`src/rtl/add_pkg.sv`:
```
// add_pkg: sizing and saturation-constant helpers shared by the add_pipe slice.
package add_pkg;
    localparam int MAX_W = 64;

    function automatic int seg_width(input int width, input int segs);
        return width / segs;
    endfunction

    function automatic bit seg_ok(input int width, input int segs);
        return segs > 0 && width % segs == 0;
    endfunction

    function automatic logic [MAX_W-1:0] umax(input int w);
        return {MAX_W{1'b1}} >> (MAX_W - w);
    endfunction

    function automatic logic [MAX_W-1:0] smax(input int w);
        return umax(w) >> 1;
    endfunction

    function automatic logic [MAX_W-1:0] smin(input int w);
        return {{(MAX_W-1){1'b0}}, 1'b1} << (w - 1);
    endfunction
endpackage

```
`src/rtl/add_pipe_cla_segment.sv`:
```
// cla_segment: combinational W-bit carry look-ahead adder slice.
module cla_segment #(
    parameter int W = 3
) (
    input  logic [W-1:0] a,
    input  logic [W-1:0] b,
    input  logic         ci,
    output logic [W-1:0] s,
    output logic         co,
    output logic         cm
);
    logic [W-1:0] g, p;
    logic [W:0]   c;
    logic         t;

    function automatic logic [W-1:0] lo(input int n);
        lo = '0;
        for (int k = 0; k < n; k++) lo[k] = 1'b1;
    endfunction

    assign g = a & b;
    assign p = a ^ b;

    // every carry is a flat sum of generate terms gated by the propagates above them
    always_comb begin
        c = '0;
        t = 1'b0;
        for (int i = 0; i <= W; i++) begin
            t = ci & (&(p | ~lo(i)));
            for (int j = 0; j < i; j++) t = t | (g[j] & (&(p | ~(lo(i) & ~lo(j + 1)))));
            c[i] = t;
        end
    end

    assign s  = p ^ c[W-1:0];
    assign co = c[W];
    assign cm = c[W-1];
endmodule

```
`src/rtl/add_pipe.sv`:
```
// add_pipe: streaming add/sub built from SEGS pipelined carry look-ahead segments,
// with unsigned/signed overflow detection and optional saturation.
module add_pipe
    import add_pkg::*;
#(
    parameter int WIDTH = 6,
    parameter int SEGS  = 2
) (
    input  logic             clk,
    input  logic             rst,
    input  logic             in_valid,
    output logic             in_ready,
    input  logic [WIDTH-1:0] a,
    input  logic [WIDTH-1:0] b,
    input  logic             sub,
    input  logic             signed_mode,
    input  logic             sat,
    output logic             out_valid,
    input  logic             out_ready,
    output logic [WIDTH-1:0] sum,
    output logic             carry_out,
    output logic             overflow
);
    localparam int SW = seg_width(WIDTH, SEGS);
    localparam logic [MAX_W-1:0] UMAX = umax(WIDTH);
    localparam logic [MAX_W-1:0] SMAX = smax(WIDTH);
    localparam logic [MAX_W-1:0] SMIN = smin(WIDTH);

    if (!seg_ok(WIDTH, SEGS)) begin : g_bad_cfg
        $error("add_pipe: WIDTH must be a multiple of SEGS");
    end

    // a and b double as the skew registers, s as the de-skew register
    typedef struct packed {
        logic             v;
        logic [WIDTH-1:0] a;
        logic [WIDTH-1:0] b;
        logic [WIDTH-1:0] s;
        logic             c;
        logic             sub;
        logic             sgn;
        logic             sat;
    } stage_t;

    stage_t                  st_q [SEGS];
    stage_t                  st_d [SEGS];
    stage_t                  src  [SEGS];
    logic [SEGS-1:0][SW-1:0] seg_s;
    logic [SEGS-1:0]         seg_c, seg_cm;
    logic                    en, ov_d, ov_q, co_q;
    logic [WIDTH-1:0]        sum_d, sum_q;

    assign en = !st_q[SEGS-1].v || out_ready;

    for (genvar k = 0; k < SEGS; k++) begin : g_seg
        if (k == 0) begin : g_in
            assign src[k] = '{v: in_valid, a: a, b: sub ? ~b : b, s: {WIDTH{1'b0}},
                              c: sub, sub: sub, sgn: signed_mode, sat: sat};
        end else begin : g_skew
            assign src[k] = st_q[k-1];
        end
        cla_segment #(.W(SW)) u_cla (
            .a  (src[k].a[k*SW +: SW]),
            .b  (src[k].b[k*SW +: SW]),
            .ci (src[k].c),
            .s  (seg_s[k]),
            .co (seg_c[k]),
            .cm (seg_cm[k])
        );
    end

    always_comb begin
        for (int k = 0; k < SEGS; k++) begin
            st_d[k] = src[k];
            st_d[k].s[k*SW +: SW] = seg_s[k];
            st_d[k].c = seg_c[k];
        end
        ov_d  = st_d[SEGS-1].sgn ? seg_cm[SEGS-1] ^ seg_c[SEGS-1] : seg_c[SEGS-1] ^ st_d[SEGS-1].sub;
        sum_d = !(st_d[SEGS-1].sat && ov_d) ? st_d[SEGS-1].s
              : st_d[SEGS-1].sgn ? (st_d[SEGS-1].a[WIDTH-1] ? SMIN[WIDTH-1:0] : SMAX[WIDTH-1:0])
              : st_d[SEGS-1].sub ? {WIDTH{1'b0}} : UMAX[WIDTH-1:0];
    end

    always_ff @(posedge clk) begin
        if (rst) begin
            for (int k = 0; k < SEGS; k++) st_q[k] <= '0;
            sum_q <= '0;
            co_q  <= 1'b0;
            ov_q  <= 1'b0;
        end else if (en) begin
            for (int k = 0; k < SEGS; k++) st_q[k] <= st_d[k];
            sum_q <= sum_d;
            co_q  <= seg_c[SEGS-1];
            ov_q  <= ov_d;
        end
    end

    assign in_ready  = en;
    assign out_valid = st_q[SEGS-1].v;
    assign sum       = sum_q;
    assign carry_out = co_q;
    assign overflow  = ov_q;
endmodule

```
`config.mk`:
```
export PLATFORM = asap7
export DESIGN_NAME = add_pipe
export DESIGN_NICKNAME = d
export VERILOG_FILES = /design/src/rtl/add_pkg.sv /design/src/rtl/add_pipe_cla_segment.sv /design/src/rtl/add_pipe.sv
export SDC_FILE = /design/constraint.sdc
export NUM_CORES = 1
export LEC_CHECK = 0
export BUFFER_PORTS_ARGS = -buffer_cell BUFx4_ASAP7_75t_R
export CORE_ASPECT_RATIO = 0.75
export CORE_MARGIN = 1.2
export CORE_UTILIZATION = 56
export CORNER = TC
export CTS_BUF_LIST = BUFx4_ASAP7_75t_R BUFx8_ASAP7_75t_R
export DETAILED_ROUTE_END_ITERATION = 10
export HOLD_SLACK_MARGIN = 3.0
export PLACE_DENSITY = 0.87
export SYNTH_ARGS = -nofsm -noshare
export SYNTH_HDL_FRONTEND = slang
export SYNTH_SLANG_ARGS = --single-unit
```
`constraint.sdc`:
```
# times in ps, capacitances in fF
create_clock -name clk -period 450 [get_ports clk]
set_clock_uncertainty 10 [all_clocks]
set_input_delay 90 -clock clk [delete_from_list [all_inputs] [get_ports clk]]
set_output_delay 90 -clock clk [all_outputs]
set_load 5 [all_outputs]
```
Word-level counts from Yosys, hierarchy flattened. Memory sizes are Yosys's and may differ from the RTL's. Index checks and enable logic that the tools add are counted.

Eq/ne operators: 0. Bitwise gates (word level): 35. Div/mod/pow operators: 0. Multiply operators: 0. Reduce and logical (&&, ||, !) cells: 9. $lt $le $gt $ge: 0. Shifts and indexed selects: 0. Add/subtract/negate cells: 0. Muxes and demuxes: 13.

Operators with widths (number): $mux 23 (2); $mux 6 (5); $or 1x1->1 (14); $and 1x1->1 (12); $xor 3x3->3 (4); $reduce_and 2->1 (4); $and 3x3->3 (2); $mux 1 (6); $not 6->6 (1); $reduce_and 3->1 (2); $xor 1x1->1 (2); $logic_and 1x1->1 (1); $logic_not 1->1 (1); $logic_or 1x1->1 (1).

Bits in writable memories: 46. Bits in read-only memories: 0. Bits of input ports: 19. Flip-flop bits (word level): 8. Bits in latches: 0. Word-level logic and storage cells: 61. Output and inout port bits: 10. Memories kept: 1.

Memories: st_q (words 2, width 23, read ports 2, clocked after memory_dff 0, wr ports 2, RTL line add_pipe.sv:45) `stage_t st_q [SEGS];`.

Logic depth before layout (Yosys ltp). Gate-level depths: netlist of run 1. An unclocked memory read counts as a cell.

Depth in word-level cells: 11. Gate-level depth with buffers: 10. Gate-level depth less buffers: 10.

Modules after synthesis. From an unflattened synthesis of run 1, not the netlist that was laid out.

Cell total of the unflattened synthesis: 138. Area, all modules: 18.225 um2.

Modules (own cells, without submodules): add_pipe (seq. area each 6.707 um2, area each 16.125 um2, times used 1, cells an instance 120); cla_segment (seq. area each 0.000 um2, area each 1.050 um2, times used 2, cells an instance 9).

Least setup slack after synthesis of run 1. No wires, ideal clock.

Path kind: reg2reg. From: memory st_q[0][13] in the netlist's numbering. To: register sum_q[4], in the netlist sum[4]. Period minus slack after synthesis: 360.6 ps. Path buffers: 0. Stages on the path, launching flop included: 11. Setup time: 21.2 ps. Setup slack: 89.4 ps. Data required time: 418.8 ps. Data arrival time: 329.4 ps. Path through: DFFHQNx1 -> INVx1 -> FAx1 -> INVx1 -> FAx1 -> INVx2 -> FAx1 -> XNOR2x2 -> OR4x1 -> AND3x1 -> AOI221x1.

RTL lines: start: declaration (RTL line add_pipe.sv:45); end signal: assignment (RTL line add_pipe.sv:92) `sum_q <= sum_d;`; end: declaration (RTL line add_pipe.sv:51) `logic [WIDTH-1:0] sum_d, sum_q;`.

==> results.md, run 1 <==
| Result | This run | Unit |
|---|---|---|
| Run status | finished, final reports clean | - |
| Fraction of final layout cells sized beyond drive strength 1 | 0.442 | - |
| Wire length of the first global-routing pass | 505 | um |
| Share of the yosys chip area belonging to registers | 0.394 | - |
| DR pass1 iterations | 2 | - |
| CTS-repair resized insts | 0 | - |
| Drt first-iter violations | 13 | - |
| Initial core utilization | 0.587 | - |
| Fin Setup TNS | 0 | ps |
| Master cell of the clock root buffer | BUFx4_ASAP7_75t_R | - |
| Crit start category | register | - |
| Via count of the first global-routing pass | 1,174 | - |
| Post-DR wirelength/cell | 1.55 | um |
| Diode insertion count for antenna repair | 0 | - |
| Worst voltage drop across the vdd grid | 0.00198 | V |
| Mapped Avg Cell Area | 0.134 | um2 |
| Die Height | 7.17 | um |
| Total wire length after detailed routing | 292 | um |
| Wl on M2 | 105 | um |
| Clock sink count | 23 | - |
| Net count of the mapped netlist | 151 | - |
| Final-stage net count | 179 | - |
| M3 WL | 146 | um |
| Transition time of the tightest slew-check pin | 92.8 | ps |
| Number of placement rows | 17 | - |
| RSZ-0062 raised after global routing | false | - |
| Type of destination of the critical path | register | - |
| TritonCTS clock tree | done | - |
| Leftover overflow at the end of global routing | 0 | - |
| Gpl congestion | 0.489 | - |
| Finish-stage setup viols | 0 | - |
| Synthesis Warnings | 1 | - |
| # DRC | 0 | - |
| Pin count of the biggest net entering global routing | 23 | - |
| Filler-free cell count of the finished design | 188 | - |
| Routed length on M4 | 27 | um |
| Die Footprint | 62.9 | um2 |
| Critical path data required time | 480 | ps |
| CP max FO | 5 | - |
| Fraction of post-synthesis cell area in the top cell type by area | 0.394 | - |
| Number of H-tree branching levels | 1 | - |
| Dpl ws | 70.6 | ps |
| Post-route ant nets | 0 | - |
| Hold buffer count at CTS | 0 | - |
| CTS Buffer Depth | 2 | - |
| Netlist area before placement | 17.0 | um2 |
| Total count of hold-check failures in the final report | 0 | - |
| Static leakage power | 17.0 | nW |
| Port buffer count | 28 | - |
| Arrival time reported for the critical path endpoint | 413 | ps |
| # Post-CTS Setup Buffers | 0 | - |
| Slew Limit Fails | 0 | - |
| FF+latch count, synth | 23 | - |
| Highest achievable clock rate | 2.61 | GHz |
| Cts bufs inserted | 3 | - |
| Cell type with the largest total area after synthesis | DFFHQNx1_ASAP7_75t_R | - |
| Worst slew margin | 0.710 | - |
| Synth-to-layout area growth | 22.9 | % |
| Post-detail-place hpwl | 227 | um |
| Clock-pin slew of the registers on the worst-case setup and hold paths | 26 | ps |
| Total number of vias | 1,143 | - |
| Final setup margin | 66.8 | ps |
| Portion of the clock cycle consumed by the worst path in the final layout | 0.852 | - |
| Ports placed on the boundary | 29 | - |
| Synth area leaders | DFFHQNx1_ASAP7_75t_R 39%, OA211x2_ASAP7_75t_R 10%, INVx1_ASAP7_75t_R 6.7% | - |
| Total core area | 29.0 | um2 |
| Skew-Pair Late Insertion Delay | 54 | ps |
| Cells after synthesis | 127 | - |
| Cells after DPL | 184 | - |
| Overall fraction of global-route tracks in use | 0.0634 | - |
| Average via count per standard cell | 6.08 | - |
| Power density normalized to cell area | 7330 | mW/mm2 |
| Classification of the worst setup path | register to register | - |
| Number of distinct library cell variants in the gate-level netlist after synthesis | 24 | - |
| Die width | 8.76 | um |
| Hold crit path type | register to register | - |
| Number of maximum-capacitance violations | 0 | - |
| Clock period minus worst slack | 383 | ps |
-- worst max-delay path, cell delays in order (launching register included) --
cell and delay [ps]:
DFFHQNx1_ASAP7_75t_R 54, INVx1_ASAP7_75t_R 16, FAx1_ASAP7_75t_R 25, INVx1_ASAP7_75t_R 17, FAx1_ASAP7_75t_R 35, INVx2_ASAP7_75t_R 18
FAx1_ASAP7_75t_R 49, XNOR2x2_ASAP7_75t_R 48, OR4x1_ASAP7_75t_R 38, AND3x1_ASAP7_75t_R 33, AOI221x1_ASAP7_75t_R 22
-- kinds of logic (layout without fill, tap and decap cells) --
kind of cell,count (synthesis),count (layout),share of synthesized area
AO/OA/AOI/OAI,31,31,0.230
XOR/XNOR,8,8,0.0754
adder cells (fa/ha/maj),5,5,0.0600
buffers and inverters,34,61,0.100
flip-flops,23,23,0.394
AND/OR/NAND/NOR,26,26,0.141
-- cell type report --
class	count	area, um2
multi-input cells	70	8.60
clock buffers	4	0.408
inverters	28	1.25
repair buffers	29	2.95
well taps	34	0.991
fillers	150	8.09
flip-flops and latches	23	6.71
-- through the flow --
stage | hold WS (ps) | area (um2) | utilization | total power (W)
floorplan | 43.9 | 17.0 | - | 0.000109
global placement | 44.9 | 20.5 | 0.707 | 0.000120
detailed placement | 45.9 | 20.5 | 0.707 | 0.000121
CTS | 46.1 | 20.9 | 0.721 | 0.000154
global route | 47.4 | 20.9 | 0.721 | 0.000158
finish | 45.5 | 20.9 | 0.721 | 0.000153
-- per-layer routing --
| layer | GRT usage | vias up | share of wire |
|---|---|---|---|
| M4 | 0.0255 | 17 | 0.092 |
| M5 | 0.0233 | 0 | 0.041 |
| M1 | - | 456 | - |
| M3 | 0.133 | 69 | 0.50 |
| M6 | 0 | 0 | 0 |
| M7 | 0 | - | 0 |
| M2 | 0.128 | 601 | 0.36 |
-- state kept, by name (all words and copies together) (netlist names) --
| name | flops |
|---|---|
| carry_out | 1 |
| overflow | 1 |
| st_q | 15 |
| sum | 6 |
-- synthesized netlist by cell type (all sizes together) --
| cell | n |
|---|---|
| NOR2 | 1 |
| OR4 | 1 |
| AO21 | 6 |
| AOI211 | 1 |
| XOR2 | 1 |
| AOI21 | 1 |
| DFFHQN | 23 |
| OAI21 | 1 |
| OR3 | 4 |
| OR2 | 5 |
| AND4 | 1 |
| OA211 | 15 |
| FA | 5 |
| OA21 | 2 |
| BUF | 6 |
| INV | 28 |
| AND3 | 1 |
| AOI221 | 5 |
| NAND2 | 13 |
| XNOR2 | 7 |
-- cells in the final DEF (no fill, tap or decap), drive strengths merged --
cell type	synthesis	routed
AOI211	1	1
AND3	1	1
AND4	1	1
OA211	15	15
XNOR2	7	7
OR2	5	5
AO21	6	6
OR3	4	4
NAND2	13	13
INV	28	28
OR4	1	1
BUF	6	33
OAI21	1	1
AOI21	1	1
OA21	2	2
NOR2	1	1
AOI221	5	5
FA	5	5
XOR2	1	1
DFFHQN	23	23
-- path summary, 6_finish.rpt --
| check | end | from | cells after the start | slack [ps] |
|---|---|---|---|---|
| worst min-delay path | st_q[0][45] | st_q[0][22] | 1 | 46 |
| worst max-delay path | sum[1] | st_q[0][13] | 10 | 67 |
| worst max register to register | sum[1] | st_q[0][13] | 10 | 67 |
| worst min register to register | st_q[0][45] | st_q[0][22] | 1 | 46 |
-- power breakdown --
| group | switching, W | leakage, nW | total [W] | internal, W |
|---|---|---|---|---|
| logic | 0.0000225 | 11.3 | 0.0000458 | 0.0000233 |
| registers | 0.00000404 | 5.22 | 0.0000728 | 0.0000688 |
| clock network | 0.0000185 | 0.477 | 0.0000346 | 0.0000161 |
| total | 0.0000450 | 17.0 | 0.000153 | 0.000108 |
Note: power is estimated with default switching activity, not from simulation.
==> run 2: changes to the inputs <==
--- a/config.mk
+++ b/config.mk
@@ -14,6 +14,7 @@
 export DETAILED_ROUTE_END_ITERATION = 10
 export HOLD_SLACK_MARGIN = 3.0
 export PLACE_DENSITY = 0.87
+export REMOVE_ABC_BUFFERS = 1
 export SYNTH_ARGS = -nofsm -noshare
 export SYNTH_HDL_FRONTEND = slang
 export SYNTH_SLANG_ARGS = --single-unit
==> results.md, run 2 (same netlist as run 1, synthesis figures left out) <==
| Result | This run | Unit | Delta |
|---|---|---|---|
| Hold crit path type | register to register | - |  |
| Highest achievable clock rate | 2.64 | GHz | +1.0% |
| Number of fillers in the final layout | 159 | - | +6.0% |
| CTS-repair resized insts | 0 | - | unchanged |
| Arrival time reported for the critical path endpoint | 411 | ps | -2 ps |
| Post-DR wirelength/cell | 1.52 | um | -2.1% |
| Register with the highest flop count | st_q | - |  |
| Total core area | 29.0 | um2 | unchanged |
| Number of placement rows | 17 | - | unchanged |
| Via count of the first global-routing pass | 1,155 | - | -1.6% |
| # DRC | 0 | - | unchanged |
| DR pass1 iterations | 3 | - | +1 |
| Wire length of the first global-routing pass | 491 | um | -2.8% |
| RSZ-0062 raised after global routing | false | - |  |
| Largest register FFs | 15 | - | unchanged |
| Wl on M2 | 100 | um | -4.8% |
| Transition time of the tightest slew-check pin | 94.7 | ps | +1.94 ps |
| Leftover overflow at the end of global routing | 0 | - | unchanged |
| Pin count of the biggest net entering global routing | 23 | - | unchanged |
| Final-stage net count | 179 | - | unchanged |
| Average via count per standard cell | 6.03 | - | -0.79% |
| Most common cell on crit path | FAx1_ASAP7_75t_R | - |  |
| M3 WL | 141 | um | -3.4% |
| Commonest cells after routing, fill and taps aside | 32 x BUFx4_ASAP7_75t_R, 26 x INVx1_ASAP7_75t_R, 23 x DFFHQNx1_ASAP7_75t_R | - |  |
| Type of destination of the critical path | register | - |  |
| Register-to-Register Path Depth | 10 | - | unchanged |
| Worst slew margin | 0.704 | - | -0.00605 |
| Number of maximum-capacitance violations | 0 | - | unchanged |
| Initial core utilization | 0.587 | - | unchanged |
| Slew Limit Fails | 0 | - | unchanged |
| Clock sink count | 23 | - | unchanged |
| Master cell of the clock root buffer | BUFx4_ASAP7_75t_R | - |  |
| Dominant delay contributor by cell family on the critical path | adder cells | - |  |
| # Post-CTS Setup Buffers | 0 | - | unchanged |
| Synth-to-layout area growth | 22.9 | % | unchanged |
| Post-detail-place hpwl | 224 | um | -1.7% |
| Die Height | 7.17 | um | unchanged |
| TritonCTS clock tree | done | - |  |
| CTS Buffer Depth | 2 | - | unchanged |
| Finish-stage setup viols | 0 | - | unchanged |
| Dpl ws | 69.9 | ps | -0.725 ps |
| Clock period minus worst slack | 379 | ps | -3.80 ps |
| Power density normalized to cell area | 7290 | mW/mm2 | -0.43% |
| Total number of vias | 1,134 | - | -0.79% |
| Post-route ant nets | 0 | - | unchanged |
| Overall fraction of global-route tracks in use | 0.0606 | - | -0.00280 |
| Total wire length after detailed routing | 286 | um | -2.1% |
| Number of gates on the worst path with buffers counted | 10 | - | unchanged |
| Die width | 8.76 | um | unchanged |
| Number of H-tree branching levels | 1 | - | unchanged |
| Final setup margin | 70.6 | ps | +3.80 ps |
| Most common cell after layout, fill and taps aside | BUFx4_ASAP7_75t_R | - |  |
| Uppermost layer routed | M5 | - |  |
| Fin Setup TNS | 0 | ps | unchanged |
| Static leakage power | 17.0 | nW | unchanged |
| Total count of hold-check failures in the final report | 0 | - | unchanged |
| Cell type of the slowest stage on the worst timing path | DFFHQNx1_ASAP7_75t_R | - |  |
| Critical path data required time | 482 | ps | +2 ps |
| Classification of the worst setup path | register to register | - |  |
| CP bufs+invs | 3 | - | unchanged |
| Number of cells traversed by the worst hold path | 1 | - | unchanged |
| Crit start category | register | - |  |
| Cts bufs inserted | 3 | - | unchanged |
| Die Footprint | 62.9 | um2 | unchanged |
| CP max FO | 5 | - | unchanged |
| Routed length on M4 | 29 | um | +7.4% |
| Port buffer count | 28 | - | unchanged |
| Clock-pin slew of the registers on the worst-case setup and hold paths | 24 | ps | -2 ps |
| Ports placed on the boundary | 29 | - | unchanged |
| Gpl congestion | 0.477 | - | -2.3% |
| Fraction of final layout cells sized beyond drive strength 1 | 0.442 | - | unchanged |
| Run status | finished, final reports clean | - |  |
| Peak per-stage delay on the critical path | 53 | ps | about the same |
| Drt first-iter violations | 13 | - | unchanged |
| Diode insertion count for antenna repair | 0 | - | unchanged |
| Worst voltage drop across the vdd grid | 0.00159 | V | -20% |
| Sequential cell area | 6.71 | um2 | unchanged |
| Critical-path cell list | INVx1 -> FAx1 -> INVx1 -> FAx1 -> INVx2 -> FAx1 -> XNOR2x2 -> OR4x1 -> AND3x1 -> AOI221x1 | - |  |
| Hold buffer count at CTS | 0 | - | unchanged |
| Core utilization of the finished layout | 0.721 | - | unchanged |
| Portion of the clock cycle consumed by the worst path in the final layout | 0.843 | - | -0.00844 |
| Skew-Pair Late Insertion Delay | 53 | ps | about the same |
| Multi-input combinational cell area | 8.60 | um2 | unchanged |
## run 2: cell counts in the layout (fill, tap and decap cells not counted)
No cell type changed its count.
## run 2: path summary, 6_finish.rpt
kind                from  slack (ps)           to
max reg2reg  st_q[0][13]          71       sum[4]
min          st_q[0][22]          46  st_q[0][45]
min reg2reg  st_q[0][22]          46  st_q[0][45]
max          st_q[0][13]          71       sum[4]
## run 2: final cells by class
type / instances / share of cell area
tap: 34 / 0.0474
clock buffer: 4 / 0.0195
inverter: 28 / 0.0600
sequential: 23 / 0.321
timing repair buffer: 29 / 0.141
multi-input combinational: 70 / 0.411
## run 2: routing by layer
layer,vias to the layer above,GRT usage
M1,457,-
M2,594,0.119
M3,64,0.126
M4,19,0.0274
M5,0,0.0233
M6,0,0
M7,-,0
## run 2: report_power, final
part           total (W)  internal [W]  switching, W
registers      0.0000729     0.0000688    0.00000409
logic          0.0000457     0.0000233     0.0000223
clock network  0.0000340     0.0000161     0.0000179
total           0.000153      0.000108     0.0000443
## run 2: per-stage QoR
step	cells	power, W	instance area [um2]	hold WS, ps
floorplan	121	0.000108	16.6	43.1
global placement	184	0.000120	20.5	44.9
detailed placement	184	0.000121	20.5	47.5
global route	188	0.000157	20.9	47.9
CTS	188	0.000153	20.9	47.0
finish	188	0.000153	20.9	46.5
## run 2: worst register-to-register path, stage delays in order, from the launching register on
cell                  delay (ps)
DFFHQNx1_ASAP7_75t_R          53
INVx1_ASAP7_75t_R             17
FAx1_ASAP7_75t_R              26
INVx1_ASAP7_75t_R             17
FAx1_ASAP7_75t_R              36
INVx2_ASAP7_75t_R             18
FAx1_ASAP7_75t_R              50
XNOR2x2_ASAP7_75t_R           49
OR4x1_ASAP7_75t_R             37
AND3x1_ASAP7_75t_R            32
AOI221x1_ASAP7_75t_R          22
